<file path="src/rtl/alu_mc_sequencer.sv">
// Macro-op sequencer that drives a combinational 8-bit ALU and returns a registered response.
// SINGLE/CMP/PAR take one ALU cycle; MUL performs a fixed-length shift-add loop on the same ALU.
package alu_mc_defs_pkg;
  typedef enum logic [2:0] {
    mcADD = 3'd0, mcSUB = 3'd1, mcAND = 3'd2, mcOR = 3'd3,
    mcXOR = 3'd4, mcRXR = 3'd5, mcLSL = 3'd6, mcLSR = 3'd7
  } op_mne;

  typedef enum logic [1:0] {
    CMD_SINGLE = 2'd0, CMD_MUL = 2'd1, CMD_CMP = 2'd2, CMD_PAR = 2'd3
  } cmd_e;

  typedef enum logic [2:0] {
    IDLE = 3'd0, EXEC = 3'd1, MUL_ADD = 3'd2, MUL_SHA = 3'd3, MUL_SHB = 3'd4, RESP = 3'd5
  } state_e;
endpackage

module alu_mc_sequencer
  import alu_mc_defs_pkg::*;
#(
  parameter int MUL_ITERS = 8
) (
  input  logic       Clk,
  input  logic       Reset,
  input  logic       ReqValid,
  output logic       ReqReady,
  input  logic [1:0] ReqCmd,
  input  logic [2:0] ReqOp,
  input  logic [7:0] ReqA,
  input  logic [7:0] ReqB,
  output logic       RspValid,
  input  logic       RspReady,
  output logic [7:0] RspData,
  output logic       RspEq,
  output logic       RspLt,
  output logic [7:0] AluA,
  output logic [7:0] AluB,
  output logic [2:0] AluOp,
  input  logic [7:0] AluOut,
  input  logic       AluEq,
  input  logic       AluLt,
  output logic [2:0] DbgState
);

  localparam int CW = $clog2(MUL_ITERS + 1);

  state_e        state, state_nxt;
  logic [1:0]    cmd;
  logic [2:0]    op;
  logic [7:0]    a, b, acc;
  logic [CW-1:0] cnt;
  logic          last_iter;

  // Handshakes: a transfer happens on a rising edge where valid and ready are both 1.
  // The request side is ready only in IDLE; the response stays valid and stable until taken.
  assign ReqReady  = (state == IDLE) && Reset;
  assign RspValid  = (state == RESP);
  assign DbgState  = state;
  assign last_iter = (cnt == CW'(MUL_ITERS - 1));

  always_ff @(posedge Clk or negedge Reset) begin
    if (!Reset) begin
      state   <= IDLE;
      cmd     <= 2'd0;
      op      <= 3'd0;
      a       <= 8'd0;
      b       <= 8'd0;
      acc     <= 8'd0;
      cnt     <= '0;
      RspData <= 8'd0;
      RspEq   <= 1'b0;
      RspLt   <= 1'b0;
    end else begin
      state <= state_nxt;
      case (state)
        IDLE: begin
          if (ReqValid) begin
            cmd <= ReqCmd;
            op  <= ReqOp;
            a   <= ReqA;
            b   <= ReqB;
            acc <= 8'd0;
            cnt <= '0;
          end
        end
        EXEC: begin
          RspData <= AluOut;
          RspEq   <= AluEq;
          RspLt   <= AluLt;
        end
        MUL_ADD: if (b[0]) acc <= AluOut;
        MUL_SHA: a <= AluOut;
        MUL_SHB: begin
          b   <= AluOut;
          cnt <= cnt + CW'(1);
          // acc is final after the last MUL_ADD, so the response is taken from it here.
          if (last_iter) begin
            RspData <= acc;
            RspEq   <= (acc == 8'd0);
            RspLt   <= 1'b0;
          end
        end
        default: ;
      endcase
    end
  end

  always_comb begin
    state_nxt = state;
    AluA      = 8'd0;
    AluB      = 8'd0;
    AluOp     = mcADD;
    case (state)
      IDLE: begin
        if (ReqValid) state_nxt = (ReqCmd == CMD_MUL) ? MUL_ADD : EXEC;
      end
      EXEC: begin
        AluA = a;
        AluB = (cmd == CMD_PAR) ? 8'd0 : b;
        case (cmd)
          CMD_CMP: AluOp = mcSUB;
          CMD_PAR: AluOp = mcRXR;
          default: AluOp = op;
        endcase
        state_nxt = RESP;
      end
      MUL_ADD: begin
        AluA      = acc;
        AluB      = a;
        AluOp     = mcADD;
        state_nxt = MUL_SHA;
      end
      MUL_SHA: begin
        AluA      = a;
        AluB      = 8'd1;
        AluOp     = mcLSL;
        state_nxt = MUL_SHB;
      end
      MUL_SHB: begin
        AluA      = b;
        AluB      = 8'd1;
        AluOp     = mcLSR;
        state_nxt = last_iter ? RESP : MUL_ADD;
      end
      RESP: if (RspReady) state_nxt = IDLE;
      default: state_nxt = IDLE;
    endcase
  end

endmodule

</file>
<file path="config.mk">
export PLATFORM = asap7
export DESIGN_NAME = alu_mc_sequencer
export DESIGN_NICKNAME = d
export VERILOG_FILES = /design/src/rtl/alu_mc_sequencer.sv
export SDC_FILE = /design/constraint.sdc
export NUM_CORES = 1
export LEC_CHECK = 0
export ABC_AREA = 1
export BUFFER_PORTS_ARGS = -buffer_cell BUFx2_ASAP7_75t_R
export CAP_MARGIN = 15
export CORE_MARGIN = 1
export CORE_UTILIZATION = 59
export CORNER = TC
export DETAILED_ROUTE_END_ITERATION = 8
export PLACE_DENSITY = 0.85
export SLEW_MARGIN = 20
export SYNTH_ARGS = -nofsm -noshare
export SYNTH_HDL_FRONTEND = slang
export SYNTH_SLANG_ARGS = --single-unit
</file>
<file path="constraint.sdc">
# times in ps, capacitances in fF
create_clock -name Clk -period 745 [get_ports Clk]
set_input_delay 149 -clock Clk [delete_from_list [all_inputs] [get_ports Clk]]
set_output_delay 149 -clock Clk [all_outputs]
set_load 1 [all_outputs]
</file>
==> results.json, run 1 <==
{
  "core_area_um2": 75.1,
  "synth_cells": 342,
  "drive_gt1_share_pct": 25.3,
  "cts_resized": 0,
  "placed_cells": 503,
  "io-pin-count": 69,
  "ys.flop_type": "DFFASRHQNx1",
  "cts_sinks": 46,
  "crit_chain": "NAND2x1 -> NOR2x1 -> AND2x2 -> AO21x1 -> BUFx2",
  "clk_latency_ps": 57,
  "start_util_pct": 59.7,
  "ys_ff_latch": 46,
  "yosys_warnings": 1,
  "drv_cap": 0,
  "final.setup.tns_ps": 0,
  "gp_congestion": 0.555,
  "reg2regPathDepth": 5,
  "area_growth_pct": 18.1,
  "diodes": 0,
  "cp_num_buf_inv": 1,
  "grt_util_all_layers_pct": 9.73,
  "start_kind": "register",
  "vias": 3294,
  "wl_per_cell_um": 1.69,
  "clock-root-buffer": "BUFx2",
  "synth_top_area_share_pct": 38.9,
  "cts_setup_buffers": 0,
  "synth.top_cells.by_count": "47 x INVx1, 47 x NOR2x1, 46 x DFFASRHQNx1, 46 x NAND2x1, 36 x OAI21x1",
  "crit_family": "simple AND/OR/NAND/NOR gates",
  "min_path_type": "reg2reg",
  "fin_crit_ps": 606,
  "synthArstFlopShare_pct": 100,
  "rows": 32,
  "min_path_cells": 1,
  "ys_top_cells_by_area": "DFFASRHQNx1 39%, OAI21x1 9.4%, NOR2x1 9.2%",
  "cts_buffers": 5,
  "critPathArrivalTime_ps": 457,
  "hold_buffers": 0,
  "setup_ws_ps": 139,
  "synth_top_area_cell": "DFFASRHQNx1",
  "die-area_um2": 115,
  "p_leak_nw": 34.7,
  "fin_cells": 511,
  "timing.final.crit_share_pct": 81.4,
  "clock_skew_ps": 5.69,
  "ys_seq_area_share_pct": 38.9,
  "drt_pass1_iterations": 4,
  "syn_area_per_cell_um2": 0.131,
  "num-fill-cells": 420,
  "wl_um": 863,
  "dp_hpwl_um": 675,
  "crit_type": "reg2out",
  "synthDistinctLibCells": 27,
  "pre_cts_ws_ps": 212,
  "ant_nets": 0,
  "p_per_area_mw_per_mm2": 8760,
  "crit_required_ps": 596,
  "rsz0062_at_grt": "false",
  "critPathMaxStageDelay_ps": 122,
  "worstSetupPathDepth": 5,
  "tritoncts": "built",
  "h-tree-depth": 2,
  "cp_slowest_cell": "DFFASRHQNx1",
  "nNetsFinal": 481,
  "grt_pass1_vias": 3046,
  "slew_violations": 0,
  "overflow": 0,
  "grt_max_degree": 48,
  "grt_pass1_wl_um": 1410,
  "worstMarginPinSlew_ps": 191,
  "viasPerCell": 6.45,
  "ir_drop_uv": 2000,
  "dr.first_iter.drc_count": 59,
  "outcome": "complete, no violations",
  "drc": 0,
  "cts_buffer_depth": 2,
  "finalHoldViolations": 0,
  "numPortBuffers": 68,
  "crit_fanout": 14,
  "synth_area_um2": 44.9,
  "finalSetupViolations": 0,
  "fmax_ghz": 1.65,
  "holdWs_ps": 57.4,
  "cts.clk_slew.worst_paths_ps": 43,
  "relSlewSlack_pct": 40.4,
  "endpoint_kind": "primary output",
  "die_h_um": 10.7,
  "fp.dieW_um": 10.7
}
cell type report:
| cell class | count | area [µm²] | area share (%) |
|---|---|---|---|
| Tap cell | 64 | 1.87 | 3.52 |
| Clock buffer | 7 | 0.773 | 1.46 |
| Multi-Input combinational cell | 224 | 23.1 | 43.5 |
| Sequential cell | 46 | 17.4 | 32.9 |
| Timing Repair Buffer | 71 | 5.34 | 10.1 |
| Inverter | 52 | 2.42 | 4.57 |
| Clock inverter | 1 | 0.0729 | 0.138 |
| Tie cell | 46 | 2.01 | 3.80 |
routing by layer:
layer | GRT usage [%] | wire [µm]
M7 | 0 | 0
M6 | 0 | 0
M5 | 3.34 | 39
M4 | 2.99 | 99
M3 | 19.3 | 421
M2 | 22.2 | 303
sequential cells by signal, summed over array words and instances (netlist names):
signal,cells
DbgState,3
RspData,8
RspEq,1
RspLt,1
a,8
acc,8
b,8
cmd,2
cnt,4
op,3
worst paths after layout:
check                      slack (ps)                 end                    start
setup / recovery                  139             AluB[0]  DbgState[2]$_DFFE_PN0P_
hold / removal                     57  acc[6]$_DFFE_PN0P_       acc[6]$_DFFE_PN0P_
setup reg to reg                  280   RspEq$_DFFE_PN0P_  DbgState[2]$_DFFE_PN0P_
hold reg to reg                    57  acc[6]$_DFFE_PN0P_       acc[6]$_DFFE_PN0P_
max in group asynchronous         585    b[1]$_DFFE_PN0P_                    Reset
min in group asynchronous         122   RspLt$_DFFE_PN0P_                    Reset
worst register-to-register path, stage by stage (launching register included):
cell and delay [ps]:
DFFASRHQNx1 122, NAND2x1 105, NOR2x1 89, AOI21x1 92, NAND2x1 24, NAND2x1 18
cells in the final DEF, fill, tap and decap left out, types with 4 or more instances in the layout:
master / netlist / layout
TIEHIx1: 1 / 46
NOR2x1: 47 / 47
NAND2x1: 46 / 46
INVx1: 47 / 47
OR3x1: 4 / 4
AO21x1: 16 / 16
AOI21x1: 17 / 17
AO221x1: 8 / 8
NOR3x1: 4 / 4
DFFASRHQNx1: 46 / 46
OAI21x1: 36 / 36
AOI211x1: 6 / 6
BUFx2: 9 / 73
AND2x2: 18 / 18
AO32x1: 7 / 7
where the power goes:
part | internal (W) | total (W) | switching [W] | leakage, nW
logic | 0.000112 | 0.000269 | 0.000157 | 25.8
registers | 0.000118 | 0.000152 | 0.0000343 | 7.88
clock network | 0.0000186 | 0.0000426 | 0.0000239 | 1.03
total | 0.000249 | 0.000464 | 0.000215 | 34.7
per-stage QoR:
stage	instance area (µm²)	util, %	total power (W)
2_1_floorplan	46.8	-	0.000372
3_3_place_gp	51.8	69.0	0.000417
3_5_place_dp	52.1	69.4	0.000425
4_1_cts	53.0	70.5	0.000466
5_1_grt	53.0	70.5	0.000484
6_report	53.0	70.5	0.000464
logic make-up (layout without fill, tap and decap cells):
group / count (synthesis) / count (layout) / synth area share (%)
AOI/OAI and AO/OA: 92 / 92 / 24.1
buffers and inverters: 71 / 131 / 9.65
DFF: 46 / 46 / 38.9
other: 1 / 46 / 0.0975
and+or+nand+nor: 132 / 132 / 27.3
No activity file was read; power rests on OpenSTA's default activity.
==> inputs of run 2 (changes only) <==
CORE_UTILIZATION = 56   (was 59)
PLACE_DENSITY = 0.82   (was 0.85)
clock period = 620 ps   (was 745 ps; I/O delays follow)
==> results.json, run 2 (same netlist as run 1, synthesis figures left out) <==
{
  "outcome": "complete, no violations",
  "fmax_ghz": 1.75,
  "placed_cells": 503,
  "wl_m2_um": 331,
  "pre_cts_ws_ps": 115,
  "fp.dieW_um": 11.0,
  "io-pin-count": 69,
  "setup_ws_ps": 47.2,
  "nNetsFinal": 481,
  "start_kind": "register",
  "drt_pass1_iterations": 3,
  "wl_um": 903,
  "finalHoldViolations": 0,
  "holdWs_ps": 57.9,
  "fin_crit_ps": 573,
  "grt_pass1_vias": 3034,
  "die-area_um2": 120,
  "hold_buffers": 0,
  "cts_buffers": 5,
  "rows": 32,
  "numPortBuffers": 68,
  "cts_buffer_depth": 2,
  "drc": 0,
  "combPwrFrac_pct": 58.0,
  "clock_skew_ps": 5.56,
  "power_frac_seq_pct": 33.1,
  "dr_wl_m4_um": 93,
  "min_path_type": "reg2reg",
  "grt_util_all_layers_pct": 9.32,
  "overflow": 0,
  "crit_required_ps": 496,
  "area_growth_pct": 17.9,
  "slew_violations": 0,
  "dr.first_iter.drc_count": 87,
  "clk_latency_ps": 56,
  "critPathArrivalTime_ps": 449,
  "final_common_cell": "BUFx2",
  "finalSetupViolations": 0,
  "cts_setup_buffers": 0,
  "ant_nets": 0,
  "wl_per_cell_um": 1.77,
  "p_leak_nw": 34.5,
  "fin_cells": 511,
  "tritoncts": "built",
  "grt_pass1_wl_um": 1460,
  "gp_congestion": 0.599,
  "cts.clk_slew.worst_paths_ps": 41,
  "viasPerCell": 6.50,
  "switching_share_pct": 46.5,
  "drive_gt1_share_pct": 25.3,
  "relSlewSlack_pct": 51.9,
  "rsz0062_at_grt": "false",
  "dp_hpwl_um": 707,
  "crit_type": "reg2out",
  "diodes": 0,
  "power.internal_w": 0.000297,
  "cts_resized": 0,
  "p_per_area_mw_per_mm2": 10500,
  "drv_cap": 0,
  "endpoint_kind": "primary output",
  "stdcell_area_um2": 52.9,
  "vias": 3324,
  "core_area_um2": 77.0,
  "h-tree-depth": 2,
  "crit_fanout": 14,
  "ir_drop_uv": 2320,
  "final.setup.tns_ps": 0,
  "clock-root-buffer": "BUFx2",
  "start_util_pct": 58.3,
  "timing.final.crit_share_pct": 92.4,
  "place_area_um2": 52.1,
  "switchingPower_w": 0.000258,
  "dr_wl_m3_um": 444,
  "worstMarginPinSlew_ps": 154,
  "grt_max_degree": 47,
  "cts_sinks": 46,
  "die_h_um": 11.0,
  "p_clk_share_pct": 9.0,
  "mostFrequentLayoutCells": "74 x BUFx2, 47 x INVx1, 47 x NOR2x1"
}
run 2: cell count changes in the layout (fill, tap and decap cells not counted):
cell	delta
BUFx10	-1
BUFx2	+1
BUFx3	+1
BUFx6f	-1
BUFx8	+1
INVx3	-1
run 2: layout make-up:
cell class,instances,area [µm²]
tie,46,2.01
multi-input combinational,224,23.1
timing repair buffer,71,5.28
clock buffer,8,0.816
tap,64,1.87
sequential,46,17.4
inverter,52,2.42
fill,418,24.1
run 2: layer usage:
layer	share of wire (%)	vias up	GRT usage, %
M1	-	1258	-
M4	10	44	2.53
M2	37	1793	22.0
M7	0	-	0
M6	0	0	0
M5	3.7	0	2.59
M3	49	229	18.4
run 2: path summary, 6_finish.rpt:
kind	startpoint	end	slack [ps]	cells past startpoint
worst min-delay path	acc[6]$_DFFE_PN0P_	acc[6]$_DFFE_PN0P_	58	1
worst max register to register	DbgState[2]$_DFFE_PN0P_	RspEq$_DFFE_PN0P_	162	5
max in group asynchronous	Reset	b[4]$_DFFE_PN0P_	480	2
worst max-delay path	DbgState[2]$_DFFE_PN0P_	AluB[0]	47	5
worst min register to register	acc[6]$_DFFE_PN0P_	acc[6]$_DFFE_PN0P_	58	1
min in group asynchronous	Reset	a[1]$_DFFE_PN0P_	103	2
run 2: worst max-delay path: stages, from the launching register on:
cell         delay (ps)
DFFASRHQNx1         121
NAND2x1             102
NOR2x1               84
AND2x2               43
AO21x1               21
BUFx2                20
run 2: through the flow:
step / util [%] / power, W
6_report: 68.7 / 0.000555
5_1_grt: 68.7 / 0.000579
4_1_cts: 68.7 / 0.000557
3_5_place_dp: 67.6 / 0.000509
3_3_place_gp: 67.4 / 0.000502
2_1_floorplan: - / 0.000447
run 2: power by group through the flow:
stage               registers, W  logic (W)  clock network, W
floorplan               0.000172   0.000275                 0
global placement        0.000186   0.000317                 0
detailed placement      0.000187   0.000323                 0
CTS                     0.000184   0.000324         0.0000500
global route            0.000186   0.000340         0.0000525
finish                  0.000184   0.000322         0.0000497
==> inputs of run 3 (changes only) <==
CORE_UTILIZATION = 51   (was 56)
PLACE_DENSITY = 0.79   (was 0.82)
clock period = 485 ps   (was 620 ps; I/O delays follow)
==> results.json, run 3 (same netlist as run 1, synthesis figures left out) <==
{
  "outcome": "complete, no violations",
  "worstMarginPinSlew_ps": 155,
  "worstHoldStart": "ReqA[4]",
  "drive_gt1_share_pct": 25.6,
  "clock-root-buffer": "BUFx2",
  "wl_per_cell_um": 1.75,
  "pre_cts_ws_ps": 94.2,
  "drc": 0,
  "drt_pass1_iterations": 4,
  "mostFrequentLayoutCells": "73 x BUFx2, 47 x INVx1, 47 x NOR2x1",
  "cts.clk_slew.worst_paths_ps": 45,
  "drv_cap": 0,
  "die_h_um": 11.4,
  "grt_pass1_wl_um": 1490,
  "min_path_type": "in2reg",
  "cts_buffers": 5,
  "final.setup.tns_ps": 0,
  "grt_util_all_layers_pct": 9.05,
  "crit_start": "DbgState[1]$_DFFE_PN0P_",
  "relSlewSlack_pct": 51.5,
  "critPathArrivalTime_ps": 370,
  "fin_util_pct": 61.8,
  "rows": 34,
  "nNetsFinal": 483,
  "overflow": 0,
  "crit_fanout": 16,
  "placed_cells": 509,
  "die-area_um2": 129,
  "m4_usage_pct": 2.84,
  "diodes": 0,
  "tritoncts": "built",
  "use_m3_pct": 18.6,
  "hold_buffers": 0,
  "clk_latency_ps": 58,
  "p_leak_nw": 34.4,
  "vias": 3310,
  "dp_hpwl_um": 725,
  "finalSetupViolations": 0,
  "crit_required_ps": 388,
  "grt_max_degree": 47,
  "setup_ws_ps": 18.4,
  "gp_congestion": 0.560,
  "clock_skew_ps": 6.30,
  "ant_nets": 0,
  "endpoint_kind": "primary output",
  "ir_drop_uv": 2980,
  "start_kind": "register",
  "finalHoldViolations": 0,
  "numPortBuffers": 68,
  "reg2reg_from": "DbgState[0]$_DFFE_PN0P_",
  "cts_setup_buffers": 0,
  "dr.first_iter.drc_count": 112,
  "core_area_um2": 85.8,
  "grt_pass1_vias": 3129,
  "use_m2_pct": 20.4,
  "h-tree-depth": 2,
  "crit_type": "reg2out",
  "area_growth_pct": 18.1,
  "start_util_pct": 52.3,
  "cts_buffer_depth": 2,
  "p_per_area_mw_per_mm2": 13200,
  "cts_sinks": 46,
  "cts_resized": 0,
  "io-pin-count": 69,
  "fp.dieW_um": 11.4,
  "grt_busiest_layer": "M2",
  "wl_um": 907,
  "fin_crit_ps": 467,
  "final_common_cell": "BUFx2",
  "rsz0062_at_grt": "false",
  "place_area_um2": 52.4,
  "fin_cells": 517,
  "timing.final.crit_share_pct": 96.2,
  "viasPerCell": 6.40,
  "fmax_ghz": 2.14,
  "slew_violations": 0,
  "stdcell_area_um2": 53.0
}
-- run 3: worst paths after layout --
check                                endpoint  slack [ps]  cells past startpoint
setup / recovery                     AluOp[1]          18                      6
hold / removal               a[4]$_DFFE_PN0P_          50                      3
setup reg to reg           acc[0]$_DFFE_PN0P_         106                      5
hold reg to reg            acc[2]$_DFFE_PN0P_          59                      1
max in group asynchronous  cnt[2]$_DFFE_PN0P_         373                      2
min in group asynchronous    a[7]$_DFFE_PN0P_          69                      2
-- run 3: layout make-up --
| class | count | area [µm²] |
|---|---|---|
| clock buffers | 5 | 0.365 |
| clock inverters | 3 | 0.248 |
| repair buffers | 73 | 5.45 |
| well taps | 68 | 1.98 |
| fillers | 476 | 32.8 |
| multi-input cells | 224 | 23.1 |
| flip-flops and latches | 46 | 17.4 |
| tie cells | 46 | 2.01 |
| inverters | 52 | 2.42 |
-- run 3: stage by stage --
step	hold slack, ps	power, W
2_1_floorplan	58.6	0.000571
3_3_place_gp	60.8	0.000646
3_5_place_dp	61.4	0.000655
4_1_cts	48.9	0.000705
5_1_grt	46.6	0.000732
6_report	49.8	0.000702
-- run 3: where the power goes --
group | switching (W) | internal [W]
clock network | 0.0000387 | 0.0000135
registers | 0.0000487 | 0.000181
logic | 0.000247 | 0.000172
total | 0.000335 | 0.000367
-- run 3: critical path: stages, from the launching register on --
cell         delay (ps)
DFFASRHQNx1         116
NAND2x2              57
NOR2x2               50
NOR2x1               26
INVx1                15
AO21x1               24
BUFx2                20
-- run 3: routing by layer --
metal / up-vias / routed length (µm) / share of wire (%)
M3: 221 / 457 / 50
M7: - / 0 / 0
M4: 42 / 94 / 10
M5: 0 / 33 / 3.6
M2: 1785 / 321 / 35
M1: 1262 / - / -
M6: 0 / 0 / 0
